File: src/rtl/bcd_to_bin_seq.sv
// Sequential BCD-to-binary converter (reverse double-dabble, one bit per clock).
// Accepts a packed DIGITS-wide BCD word and returns its unsigned binary value
// BIN_W+1 cycles later. Any digit >9 flags err and forces bin_out to zero.
module bcd_to_bin_seq #(
    parameter int DIGITS = 4,
    parameter int BIN_W  = 14
) (
    input  logic                  clk,
    input  logic                  reset,
    input  logic                  start,
    input  logic [4*DIGITS-1:0]   bcd_in,
    output logic                  busy,
    output logic                  done,
    output logic [BIN_W-1:0]      bin_out,
    output logic                  err
);

    localparam int SW    = 4 * DIGITS;
    localparam int CNT_W = (BIN_W > 1) ? $clog2(BIN_W) : 1;
    localparam logic [CNT_W-1:0] CNT_INIT = CNT_W'(BIN_W - 1);

    typedef enum logic [1:0] {
        IDLE  = 2'd0,
        SHIFT = 2'd1,
        DONE  = 2'd2
    } state_t;

    state_t             state_q, state_d;
    logic [SW-1:0]      s_q, s_d;
    logic [BIN_W-1:0]   b_q, b_d;
    logic [CNT_W-1:0]   cnt_q, cnt_d;
    logic               inv_q, inv_d;
    logic [BIN_W-1:0]   bin_q, bin_d;
    logic               err_q, err_d;
    logic               busy_q, busy_d;
    logic               done_q, done_d;

    logic               bcd_bad;
    logic [SW-1:0]      s_sh;
    logic [SW-1:0]      s_step;
    logic [BIN_W-1:0]   b_step;

    // Flag any digit of the incoming word that is 10..15 (bit3 set with bit2 or bit1).
    always_comb begin
        bcd_bad = 1'b0;
        for (int d = 0; d < DIGITS; d++) begin
            if (bcd_in[4*d+3] && (bcd_in[4*d+2] || bcd_in[4*d+1]))
                bcd_bad = 1'b1;
        end
    end

    // One reverse double-dabble iteration: shift {S,B} right, then fix up digits >=8.
    always_comb begin
        s_sh   = {1'b0, s_q[SW-1:1]};
        b_step = {s_q[0], b_q[BIN_W-1:1]};
        s_step = s_sh;
        for (int d = 0; d < DIGITS; d++) begin
            if (s_sh[4*d+3])
                s_step[4*d +: 4] = s_sh[4*d +: 4] - 4'd3;
        end
    end

    // Next-state logic for the IDLE -> SHIFT -> DONE sequence and its outputs.
    always_comb begin
        state_d = state_q;
        s_d     = s_q;
        b_d     = b_q;
        cnt_d   = cnt_q;
        inv_d   = inv_q;
        bin_d   = bin_q;
        err_d   = err_q;
        busy_d  = busy_q;
        done_d  = 1'b0;
        case (state_q)
            IDLE: begin
                if (start) begin
                    state_d = SHIFT;
                    s_d     = bcd_in;
                    b_d     = '0;
                    inv_d   = bcd_bad;
                    cnt_d   = CNT_INIT;
                    busy_d  = 1'b1;
                end
            end
            SHIFT: begin
                s_d = s_step;
                b_d = b_step;
                if (cnt_q == '0) begin
                    // Last iteration: publish the result as we enter DONE.
                    state_d = DONE;
                    done_d  = 1'b1;
                    bin_d   = inv_q ? '0 : b_step;
                    err_d   = inv_q;
                end else begin
                    cnt_d = cnt_q - 1'b1;
                end
            end
            DONE: begin
                state_d = IDLE;
                busy_d  = 1'b0;
            end
            default: begin
                state_d = IDLE;
                busy_d  = 1'b0;
            end
        endcase
    end

    // State and registered outputs; reset aborts any job in flight.
    always_ff @(posedge clk or posedge reset) begin
        if (reset) begin
            state_q <= IDLE;
            s_q     <= '0;
            b_q     <= '0;
            cnt_q   <= '0;
            inv_q   <= 1'b0;
            bin_q   <= '0;
            err_q   <= 1'b0;
            busy_q  <= 1'b0;
            done_q  <= 1'b0;
        end else begin
            state_q <= state_d;
            s_q     <= s_d;
            b_q     <= b_d;
            cnt_q   <= cnt_d;
            inv_q   <= inv_d;
            bin_q   <= bin_d;
            err_q   <= err_d;
            busy_q  <= busy_d;
            done_q  <= done_d;
        end
    end

    assign busy    = busy_q;
    assign done    = done_q;
    assign bin_out = bin_q;
    assign err     = err_q;

endmodule

File: config.mk
export PLATFORM = asap7
export DESIGN_NAME = bcd_to_bin_seq
export DESIGN_NICKNAME = d
export VERILOG_FILES = /design/src/rtl/bcd_to_bin_seq.sv
export SDC_FILE = /design/constraint.sdc
export NUM_CORES = 1
export LEC_CHECK = 0
export BUFFER_PORTS_ARGS = -buffer_cell BUFx2_ASAP7_75t_R
export CELL_PAD_IN_SITES_DETAIL_PLACEMENT = 0
export CELL_PAD_IN_SITES_GLOBAL_PLACEMENT = 1
export CORE_UTILIZATION = 48
export CORNER = TC
export CTS_CLUSTER_DIAMETER = 25
export DETAILED_ROUTE_END_ITERATION = 10
export PLACE_DENSITY = 0.86
export SYNTH_ARGS = -nofsm -noshare
export SYNTH_HDL_FRONTEND = slang
export SYNTH_SLANG_ARGS = --single-unit
File: constraint.sdc
# times in ps, capacitances in fF
create_clock -name clk -period 278 [get_ports clk]
set_clock_uncertainty 10 [all_clocks]
set_input_delay 41.7 -clock clk [delete_from_list [all_inputs] [get_ports clk]]
set_output_delay 41.7 -clock clk [all_outputs]
set_load 3 [all_outputs]
Word-level counts from Yosys, hierarchy flattened

Index checks and enable logic that the tools add are counted.

Flip-flop bits (word level): 54
Bits of input ports: 19
Output and inout port bits: 17
Logic and storage cells: 57

$add $sub $neg: 4
Equal/unequal tests: 4
Muxes and demuxes: 22
Bitwise operators: 1
Reduce and logical (&&, ||, !) cells: 17

Operators with widths:

| cell                | count |
|---|---|
| $pmux 16 s2         | 1 |
| $mux 14             | 2 |
| $pmux 14 s2         | 1 |
| $mux 4              | 5 |
| $mux 16             | 1 |
| $sub 4x2->4 const B | 3 |
| $reduce_and 2->1    | 5 |
| $pmux 4 s2          | 1 |
| $mux 1              | 7 |
| $ne 2x2->1 const B  | 3 |
| $logic_and 1x1->1   | 4 |
| $logic_not 4->1     | 1 |
| $logic_or 1x1->1    | 4 |
| $mux 2              | 2 |
| $pmux 2 s2          | 1 |
| $sub 4x1->4 const B | 1 |
| $reduce_and 3->1    | 1 |
| $eq 2x1->1 const B  | 1 |
| $logic_not 2->1     | 1 |
| $pmux 1 s2          | 1 |
| $reduce_bool 2->1   | 1 |
| $not 1->1           | 1 |

Logic depth before layout (Yosys ltp)

Gate-level depths: netlist (run 1).

Word-level depth: 6
Mapped depth: 7
Depth with buffers taken out: 5

Worst setup path after synthesis (run 1)

Ideal clock, no wire load.

Path type: register to register
Start point: register cnt_q[0]
End point: register bin_q[4], in the netlist bin_out[4]
Library setup time: 26.9 ps
Data arrival time: 226.9 ps
Data required time: 241.1 ps
Path slack: 14.2 ps
Stages on the path, launching flop included: 7
Buffers on the path: 2
Period minus slack after synthesis: 263.8 ps
Path through: DFFASRHQNx1 > NAND2x1 > OR5x1 > BUFx6f > BUFx12f > OR3x1 > OAI21x1

Cells in the longest elaborated chain, start to end: 2

Ends and longest elaborated chain:

| what                       | RTL line | source |
|---|---|---|
| start: declaration         | 31       | `logic [CNT_W-1:0] cnt_q, cnt_d;` |
| start signal: assignment   | 125      | `cnt_q <= cnt_d;` |
| $logic_not 4->1            | 88       | `if (cnt_q == '0) begin` |
| $reduce_and 2->1 (no line) | --       |  |
| end signal: assignment     | 127      | `bin_q <= bin_d;` |
| end: declaration           | 33       | `logic [BIN_W-1:0] bin_q, bin_d;` |

Every way passes these cells.
A chain may end at the register's enable or synchronous reset.

Final worst setup path (run 1)

Start point: register cnt_q[2]
End point: register err_q, in the netlist err

Cells in the longest elaborated chain, start to end: 2

Ends and longest elaborated chain:

| what                       | RTL line | source |
|---|---|---|
| $logic_not 4->1            | 88       |  |
| $reduce_and 2->1 (no line) | --       |  |
| end signal: assignment     | 128      | `err_q <= err_d;` |
| end: declaration           | 34       | `logic err_q, err_d;` |

Every way passes these cells.

==> flow_metrics.py, run 1 <==
metrics = {
    "outcome": {
        "outcome": "completed",
    },
    "floorplanning": {
        "ios": 36,
        "core_um2": 76.52,
        "die_area_um2": 119.0,
        "die_h_um": 10.91,
        "start_util": 0.4981,
        "fp.dieW_um": 10.91,
        "num_rows": 32,
    },
    "clocking": {
        "cts_made_buffers": 5,
        "clock_latency_ps": 61,
        "cts_tree": "built",
        "cts_setup_buffers": 0,
        "postCtsHoldBufs": 8,
        "htreeDepth": 2,
        "cts.sink_count": 53,
        "cts_root_buffer": "BUFx2",
        "ctsLongestPathBuffers": 2,
        "cts_resized": 0,
        "clk_pin_slew_ps": 52,
    },
    "logic_synthesis": {
        "synth.avg_cell_area_um2": 0.1601,
        "ys.flop_type": "DFFASRHQNx1",
        "netlist_area_um2": 38.11,
        "ys_async_sr_fraction": 1.000,
        "synth.top_cells.by_area": "DFFASRHQNx1 (53%), OAI21x1 (5.2%), OAI22x1 (5.0%), OR3x1 (4.4%), INVx1 (4.0%)",
        "ys_seq_elements": 53,
        "yosysWarnings": 1,
        "synth.largest_area_cell": "DFFASRHQNx1",
        "synth-seq-area-share": 0.5272,
        "yosysTopAreaCellShare": 0.5272,
        "synth_cell_types": 29,
        "syn_inst": 238,
    },
    "route": {
        "drcViolationCount": 0,
        "dr_wl_m3_um": 325,
        "drt-vias-per-instance": 6.321,
        "vias": 2579,
        "drtAntennaViolNets": 0,
        "routed_wl_um": 664,
        "wl_m2_um": 265,
        "initialDrtViolationCount": 41,
        "route.m4.wl_um": 49,
        "post_drt_wl_per_cell_um": 1.627,
        "drt_first_pass_iters": 2,
    },
    "sta": {
        "whs_ps": 1.426,
        "post-route-period-util": 0.9786,
        "fin_ws_ps": 5.940,
        "rsz0062_at_grt": "no",
        "worst_pin_slew_ps": 110.5,
        "max_freq_ghz": 3.676,
        "setup_viol": 0,
        "drv_slew": 0,
        "min_period_ps": 272.1,
        "max_slew_margin": 0.6547,
        "finalSetupTns_ps": 0,
        "hold_viol": 0,
    },
    "placement": {
        "portBuffers": 35,
        "dpl.hpwl_um": 480.1,
        "placed_area_um2": 44.45,
        "preCtsSetupSlack_ps": 19.27,
        "gp_congestion": 0.5356,
    },
    "cells_and_area": {
        "final_cell_mix": "DFFASRHQNx1 (53), TIEHIx1 (53), BUFx2 (53), INVx1 (34), OR3x1 (19)",
        "fin_area_um2": 46.03,
        "antenna_cells": 0,
        "fin_nets": 362,
        "syn2layout_area_growth_pct": 20.77,
        "drive_gt1_frac": 0.3256,
    },
    "setup_path": {
        "r2r_setup_slack_ps": 6,
        "cp_max_fo": 17,
        "cp_slowest_cell": "DFFASRHQNx1",
        "cp-end-kind": "register",
        "cp.arrival_ps": 306,
        "crit_path_start_kind": "register",
        "critPathKind": "register to register",
        "crit_chain": "INVx1, OR5x1, BUFx3, INVx4, OA21x2",
        "required_ps": 312,
        "critical_path.max_stage_delay_ps": 80,
    },
    "global_routing": {
        "grt_usage": 0.07005,
        "grt_max_degree": 29,
        "grt_overflow_total": 0,
        "grt_pass1_wl_um": 1096,
        "grt_pass1_vias": 2351,
    },
    "pwr": {
        "finalPower_mw": 1.102,
        "power_leakage_nw": 27.89,
        "ir_worst_vdd_v": 0.005466,
        "power_density_mw_per_mm2": 23950,
    },
    "flow_run": {
        "maxCapViolCount": 0,
    },
    "worst_hold_path": {
        "hp-class": "primary input to asynchronous set/reset pin",
    },
}
-- power by group --
group / internal [mW] / leakage [nW] / switching (mW) / total, mW
clock: 0.0244 / 0.648 / 0.0761 / 0.101
sequential: 0.367 / 9.01 / 0.110 / 0.476
combinational: 0.269 / 18.2 / 0.256 / 0.525
-- per-stage QoR --
stage	instances	utilization
2_1_floorplan	290	-
3_3_place_gp	387	0.5810
3_5_place_dp	387	0.5810
4_1_cts	403	0.5968
5_1_grt	408	0.6016
6_report	408	0.6016
-- per-layer routing --
metal	track usage	part of all wire	up-vias
M7	0	0	-
M6	0	0	0
M5	0.02326	0.036	0
M4	0.01839	0.074	25
M3	0.1347	0.49	138
M2	0.1673	0.40	1446
M1	-	-	970
-- cell type report --
class                           instances  area [um2]
Tap cell                               64       1.866
Inverter                               37       1.720
Clock inverter                          3      0.2624
Sequential cell                        53       20.09
Multi-Input combinational cell        134       14.89
Timing Repair Buffer                   59       4.520
Clock buffer                            5      0.3645
Fill cell                             421       30.49
Tie cell                               53       2.318
-- synthesized netlist by cell type (2+ instances only) --
cell type     n
BUFx3         2
OA222x2       3
AND4x1        2
XNOR2x2       6
OR3x1        19
OA21x2       14
AO21x1        9
BUFx2         7
NAND2x1      12
INVx4         2
AOI21x1      10
OR2x2         4
INVx1        35
OA211x2       9
OAI21x1      17
BUFx6f        3
AND2x2        4
OAI22x1      13
DFFASRHQNx1  53
AND3x1        2
OR4x1         2
AOI22x1       3
-- path summary, 6_finish.rpt --
path,start,to,depth (start not counted)
hold reg to reg,bin_out[12],bin_out[12],1
min in group clk,bcd_in[13],s_q[13],4
hold / removal,reset,b_q[7],3
max in group asynchronous,reset,s_q[11],4
setup / recovery,cnt_q[2],err,5
setup reg to reg,cnt_q[2],err,5
-- flip-flops by register name, indices dropped and copies added, names as in the netlist --
signal and flops:
s_q 16, bin_out 14, b_q 13, cnt_q 4
state_q 2, busy 1, done 1, err 1
inv_q 1
-- cells by family (layout without fill, tap and decap cells) --
family                 Yosys count  in the layout  synth area share
other                            1             53          0.001148
XOR/XNOR                         6              6           0.02525
buffers and inverters           50            104           0.08110
AND/OR/NAND/NOR                 47             47            0.1117
AO/OA/AOI/OAI                   81             81            0.2536
flip-flops                      53             53            0.5272
-- critical path: cells and delay by family, from the launching register on --
family                 cells  cell delay, ps
and+or+nand+nor            1              46
AOI/OAI and AO/OA          1              30
DFF                        1              80
buffers and inverters      3              84
(Power assumes the default switching activity.)
==> inputs of run 2 (changes only) <==
--- a/config.mk
+++ b/config.mk
@@ -5,6 +5,7 @@
 export SDC_FILE = /design/constraint.sdc
 export NUM_CORES = 1
 export LEC_CHECK = 0
+export ABC_AREA = 1
 export BUFFER_PORTS_ARGS = -buffer_cell BUFx2_ASAP7_75t_R
 export CELL_PAD_IN_SITES_DETAIL_PLACEMENT = 0
 export CELL_PAD_IN_SITES_GLOBAL_PLACEMENT = 1
@@ -12,7 +13,7 @@
 export CORNER = TC
 export CTS_CLUSTER_DIAMETER = 25
 export DETAILED_ROUTE_END_ITERATION = 10
-export PLACE_DENSITY = 0.86
+export PLACE_DENSITY = 0.87
 export SYNTH_ARGS = -nofsm -noshare
 export SYNTH_HDL_FRONTEND = slang
 export SYNTH_SLANG_ARGS = --single-unit
==> run 2 against run 1 <==
  * Combinational power is 9.0% higher
  * Non-clock buffer count grew 3
  * Sequential cell count unchanged
  * Utilization shrank 0.89 points
  * Routed wire length is 2.4% lower
  * Register-to-register slack improved by 7 ps
  * Global-route usage shrank 0.51 points
  * Fmax up 2.7%
==> flow_metrics.py, run 2 <==
metrics = {
    "global_routing": {
        "grt_pass1_vias": 2702,
        "grt_max_degree": 33,
        "grt_pass1_wl_um": 1162,
        "grt_overflow_total": 0,
        "grt_usage": 0.06495,
    },
    "setup_path": {
        "crit_chain": "NAND2x1, NOR2x1, NAND2x1, BUFx6f, NAND2x1, OAI21x1",
        "path_buf_inv": 1,
        "reg2reg_from": "cnt_q[0]",
        "required_ps": 308,
        "cp-end-kind": "register",
        "cp_max_fo": 32,
        "cp_slowest_cell": "DFFASRHQNx1",
        "path_delay_family": "simple AND/OR/NAND/NOR gates",
        "critical_path.max_stage_delay_ps": 80,
        "crit_top_cell": "NAND2x1",
        "cp-startpoint": "cnt_q[0]",
        "cp.arrival_ps": 295,
        "crit_path_start_kind": "register",
        "critPathKind": "register to register",
    },
    "logic_synthesis": {
        "synth-seq-area-share": 0.4676,
        "syn_inst": 298,
        "synth_cell_types": 26,
        "yosysWarnings": 1,
        "ys_seq_elements": 53,
        "ys.flop_type": "DFFASRHQNx1",
        "yosysMostFrequentCell": "DFFASRHQNx1",
        "synth.avg_cell_area_um2": 0.1442,
        "synthTopCellsByCount": "DFFASRHQNx1 (53), INVx1 (52), NAND2x1 (48)",
        "ys_async_sr_fraction": 1.000,
        "netlist_area_um2": 42.97,
        "yosysTopAreaCellShare": 0.4676,
        "synth.largest_area_cell": "DFFASRHQNx1",
        "synth.top_cells.by_area": "DFFASRHQNx1 (47%), OAI21x1 (12%), NAND2x1 (9.8%), INVx1 (5.3%), NOR2x1 (4.7%)",
    },
    "floorplanning": {
        "die_area_um2": 131.4,
        "core_um2": 86.26,
        "num_rows": 34,
        "ios": 36,
        "die_h_um": 11.46,
        "start_util": 0.4981,
        "fp.dieW_um": 11.46,
    },
    "route": {
        "vias": 2733,
        "drt_first_pass_iters": 3,
        "initialDrtViolationCount": 39,
        "wl_m2_um": 255,
        "route.m4.wl_um": 43,
        "dr_wl_m3_um": 323,
        "routed_wl_um": 648,
        "drtAntennaViolNets": 0,
        "drcViolationCount": 0,
        "post_drt_wl_per_cell_um": 1.373,
        "drt-vias-per-instance": 5.790,
    },
    "flow_run": {
        "maxCapViolCount": 0,
    },
    "cells_and_area": {
        "syn2layout_area_growth_pct": 18.97,
        "drive_gt1_frac": 0.2228,
        "final.fill_count": 459,
        "largest-register": "s_q",
        "largest_reg_flops": 16,
        "antenna_cells": 0,
        "fin_nets": 422,
        "final_cell_mix": "BUFx2 (57), DFFASRHQNx1 (53), TIEHIx1 (53), INVx1 (51), NAND2x1 (48)",
        "mostFrequentLayoutCell": "BUFx2",
        "fin_area_um2": 51.12,
    },
    "placement": {
        "placed_area_um2": 48.96,
        "gp_congestion": 0.5724,
        "portBuffers": 35,
        "dpl.hpwl_um": 483.1,
    },
    "sta": {
        "finalSetupTns_ps": 0,
        "worst_pin_slew_ps": 98.32,
        "hold_viol": 0,
        "setup_viol": 0,
        "drv_slew": 0,
        "min_period_ps": 264.9,
        "max_freq_ghz": 3.775,
        "post-route-period-util": 0.9530,
        "max_slew_margin": 0.6928,
        "rsz0062_at_grt": "no",
    },
    "clocking": {
        "cts_resized": 0,
        "clk_pin_slew_ps": 49,
        "cts_root_buffer": "BUFx2",
        "ctsLongestPathBuffers": 2,
        "htreeDepth": 2,
        "cts_tree": "built",
        "clock_latency_ps": 59,
        "cts_made_buffers": 5,
        "cts.sink_count": 53,
    },
    "pwr": {
        "power_density_mw_per_mm2": 20720,
        "p_clk_frac": 0.108,
        "p_int_mw": 0.5724,
        "sequentialPowerShare": 0.352,
        "p_sw_mw": 0.4865,
        "power_leakage_nw": 32.88,
        "power_frac_comb": 0.540,
        "netSwitchingFraction": 0.4594,
        "ir_worst_vdd_v": 0.004701,
    },
    "outcome": {
        "outcome": "completed",
    },
    "worst_hold_path": {
        "min_from": "bcd_in[12]",
        "hp-class": "primary input to register",
    },
}
run 2: changes by cell type after synthesis, moves of 4 or more:
cell     before  now
AO22x1        1   14
INVx1        35   52
NAND2x1      12   48
NOR2x1        0   23
OA211x2       9    0
OA21x2       14    4
OAI21x1      17   46
OAI22x1      13    3
OR2x2         4    0
OR3x1        19    0
XNOR2x2       6    0
run 2: kinds of logic after synthesis:
family                 share of synthesized area
AND/OR/NAND/NOR                           0.1822
buffers and inverters                     0.1008
other                                   0.001018
XOR/XNOR                                 0.01120
AO/OA/AOI/OAI                             0.2372
flip-flops                                0.4676
run 2: routing by layer:
metal  share of wire  vias to the layer above  global-route usage
M1                 -                     1089                   -
M2              0.39                     1515              0.1445
M3              0.50                      105              0.1340
M4             0.066                       24             0.01894
M5             0.039                        0             0.01990
M6                 0                        0                   0
M7                 0                        -                   0
run 2: worst min-delay path, stage by stage:
cell and delay (ps):
BUFx2 15, AND2x2 19, OAI21x1 12, OAI21x1 8
run 2: repair_timing:
action / CTS / global route
setup buffers: 0 / 1
hold endpoints to repair: 34 / 1
endpoints found under the setup margin: 0 / 11
hold buffers: 16 / 1
run 2: worst paths after layout:
kind / depth (start not counted) / end / slack [ps]
setup reg to reg: 6 / bin_out[2] / 13
setup / recovery: 6 / bin_out[2] / 13
hold reg to reg: 1 / s_q[0] / 47
min in group asynchronous: 4 / done / 15
max in group asynchronous: 5 / s_q[9] / 152
hold / removal: 4 / s_q[12] / 2
run 2: through the flow:
stage	total power [mW]	cells	hold WS (ps)	util	worst slack (ps)
after floorplan	0.8975	350	38.26	-	34.61
after global placement	0.9400	446	49.47	0.5676	17.45
after detailed placement	0.9452	446	47.79	0.5676	15.03
after CTS	1.059	470	0.04763	0.5901	8.546
after global routing	1.105	472	0.8067	0.5926	3.597
final	1.059	472	1.850	0.5926	13.07
run 2: cell type report:
class | instances | area (um2) | share of cell area
clock inverters | 2 | 0.2041 | 0.003993
well taps | 68 | 1.983 | 0.03879
clock buffers | 6 | 0.5686 | 0.01112
repair buffers | 62 | 5.016 | 0.09812
inverters | 53 | 2.435 | 0.04763
tie cells | 53 | 2.318 | 0.04535
multi-input cells | 175 | 18.50 | 0.3620
flip-flops and latches | 53 | 20.09 | 0.3930
run 2: power groups by stage:
stage | registers [mW] | logic (mW) | clock network [mW]
2_1_floorplan | 0.361 | 0.537 | 0
3_3_place_gp | 0.385 | 0.555 | 0
3_5_place_dp | 0.386 | 0.559 | 0
4_1_cts | 0.379 | 0.564 | 0.116
5_1_grt | 0.379 | 0.605 | 0.122
6_report | 0.373 | 0.572 | 0.114
==> inputs of run 3 (changes only) <==
--- a/config.mk
+++ b/config.mk
@@ -9,11 +9,13 @@
 export BUFFER_PORTS_ARGS = -buffer_cell BUFx2_ASAP7_75t_R
 export CELL_PAD_IN_SITES_DETAIL_PLACEMENT = 0
 export CELL_PAD_IN_SITES_GLOBAL_PLACEMENT = 1
-export CORE_UTILIZATION = 48
+export CORE_UTILIZATION = 49
 export CORNER = TC
+export CTS_BUF_LIST = BUFx8_ASAP7_75t_R
 export CTS_CLUSTER_DIAMETER = 25
 export DETAILED_ROUTE_END_ITERATION = 10
-export PLACE_DENSITY = 0.87
+export PLACE_DENSITY_LB_ADDON = 0.1
+export SLEW_MARGIN = 20
 export SYNTH_ARGS = -nofsm -noshare
 export SYNTH_HDL_FRONTEND = slang
 export SYNTH_SLANG_ARGS = --single-unit
==> run 3 against run 2 <==
  * Die area fell by 1.7%
  * Critical path depth unchanged
  * Fmax rose by 5.5%
  * First-iteration DRC count decreased by 18%
  * Sequential share of layout area grew 0.58 points
  * Design area decreased by 1.5%
  * Routed wire length rose by 6.8%
  * Via count decreased by 3.8%
  * Power rose by 2.6%
==> flow_metrics.py, run 3 (synthesis results as in run 2) <==
metrics = {
    "outcome": {
        "outcome": "completed",
    },
    "worst_hold_path": {
        "hp-class": "primary input to register",
        "hold_path_end": "s_q[11]",
        "min_from": "bcd_in[11]",
        "whs_path_depth": 3,
    },
    "placement": {
        "portBuffers": 35,
        "dpl.hpwl_um": 517.5,
        "gp_congestion": 0.5118,
        "placed_cells": 449,
        "preCtsSetupSlack_ps": 26.45,
    },
    "cells_and_area": {
        "final.fill_count": 479,
        "fin_nets": 408,
        "multiInputGateArea_um2": 18.50,
        "antenna_cells": 0,
        "final_cell_mix": "DFFASRHQNx1 (53), TIEHIx1 (53), INVx1 (51), NAND2x1 (48), OAI21x1 (46)",
        "drive_gt1_frac": 0.1949,
        "regArea_um2": 20.09,
        "largest_reg_flops": 16,
        "syn2layout_area_growth_pct": 17.24,
        "largest-register": "s_q",
        "stdcell_count": 458,
    },
    "clocking": {
        "clock_latency_ps": 50,
        "cts_resized": 0,
        "ctsLongestPathBuffers": 2,
        "cts_made_buffers": 5,
        "htreeDepth": 2,
        "cts_setup_buffers": 0,
        "cts_root_buffer": "BUFx8",
        "clk_pin_slew_ps": 20,
        "cts_tree": "built",
        "cts.sink_count": 53,
    },
    "setup_path": {
        "cp-end-kind": "register",
        "cp_max_fo": 32,
        "cp-startpoint": "state_q[0]",
        "ff2ff_path_depth": 6,
        "critical_path.max_stage_delay_ps": 57,
        "crit_path_start_kind": "register",
        "path_delay_family": "simple AND/OR/NAND/NOR gates",
        "r2r-end": "bin_out[13]",
        "crit_top_cell": "NAND2x1",
        "path_buf_inv": 2,
        "cp.arrival_ps": 272,
        "critPathKind": "register to register",
        "required_ps": 299,
        "crit_chain": "BUFx3, NOR2x2, NAND2x1, BUFx10, NAND2x1, OAI21x1",
        "reg2reg_from": "state_q[0]",
        "r2r_setup_slack_ps": 27,
        "cp_slowest_cell": "DFFASRHQNx1",
    },
    "route": {
        "wl_m2_um": 265,
        "drt-vias-per-instance": 5.738,
        "drt_first_pass_iters": 4,
        "routed_wl_um": 692,
        "drtAntennaViolNets": 0,
        "dr_wl_m3_um": 356,
        "drcViolationCount": 0,
        "route.m4.wl_um": 49,
        "initialDrtViolationCount": 32,
        "dr.max_layer_used": "M5",
        "post_drt_wl_per_cell_um": 1.511,
        "vias": 2628,
    },
    "global_routing": {
        "grt_max_degree": 33,
        "grt_overflow_total": 0,
        "grt_usage": 0.07247,
        "grt_pass1_wl_um": 1175,
        "grt_pass1_vias": 2679,
    },
    "pwr": {
        "sequentialPowerShare": 0.341,
        "p_clk_frac": 0.135,
        "finalPower_mw": 1.087,
        "ir_worst_vdd_v": 0.005602,
        "power_frac_comb": 0.524,
        "netSwitchingFraction": 0.4507,
        "power_density_mw_per_mm2": 21570,
        "p_sw_mw": 0.4898,
        "power_leakage_nw": 32.49,
        "p_int_mw": 0.5970,
    },
    "sta": {
        "max_freq_ghz": 3.982,
        "whs_ps": 1.833,
        "rsz0062_at_grt": "no",
        "post-route-period-util": 0.9034,
        "min_period_ps": 251.2,
        "setup_viol": 0,
        "hold_viol": 0,
        "fin_ws_ps": 26.85,
        "max_slew_margin": 0.7218,
        "worst_pin_slew_ps": 89.02,
        "finalSetupTns_ps": 0,
        "drv_slew": 0,
    },
    "floorplanning": {
        "ios": 36,
        "num_rows": 34,
        "die_h_um": 11.36,
        "start_util": 0.5039,
        "core_um2": 85.26,
        "die_area_um2": 129.1,
        "fp.dieW_um": 11.36,
    },
    "flow_run": {
        "maxCapViolCount": 0,
    },
}
## run 3: layer usage
metal  GRT usage  vias up
M1             -     1061
M2        0.1532     1469
M3        0.1546       77
M4       0.02427       21
M5       0.02086        0
M6             0        0
M7             0        -
## run 3: repair_timing
action | in CTS | in global routing
hold endpoints to repair | 17 | 0
endpoints found under the setup margin | 0 | 0
hold buffers | 1 | 0
## run 3: final cells by class
type                            instances  area share
Clock inverter                          3    0.005210
Clock buffer                            5     0.01737
Sequential cell                        53      0.3988
Inverter                               53     0.04834
Tie cell                               53     0.04602
Timing Repair Buffer                   48     0.07757
Multi-Input combinational cell        175      0.3673
Tap cell                               68     0.03936
## run 3: worst max-delay path by stage
stage | depth (start not counted) | slack (ps) | endpoint
2_1_floorplan | 6 | 35 | bin_out[3]
3_3_place_gp | 6 | 28 | bin_out[1]
3_5_place_dp | 6 | 26 | bin_out[1]
4_1_cts | 6 | 27 | bin_out[1]
5_1_grt | 6 | 17 | bin_out[12]
6_report | 6 | 27 | bin_out[13]
## run 3: worst min-delay path: stages
cell and delay [ps]:
BUFx2 16, NAND2x1 10, AOI21x1 10
## run 3: metrics by stage
step	util	area, um2
after floorplan	-	45.24
after global placement	0.5766	49.16
after detailed placement	0.5766	49.16
after CTS	0.5908	50.37
after global routing	0.5908	50.37
final	0.5908	50.37
## run 3: power by group through the flow
stage	Sequential, mW	Clock, mW	Combinational (mW)
finish	0.371	0.147	0.569
CTS	0.372	0.150	0.575
floorplan	0.361	0	0.537
detailed placement	0.377	0	0.572
global route	0.377	0.156	0.603
global placement	0.376	0	0.568
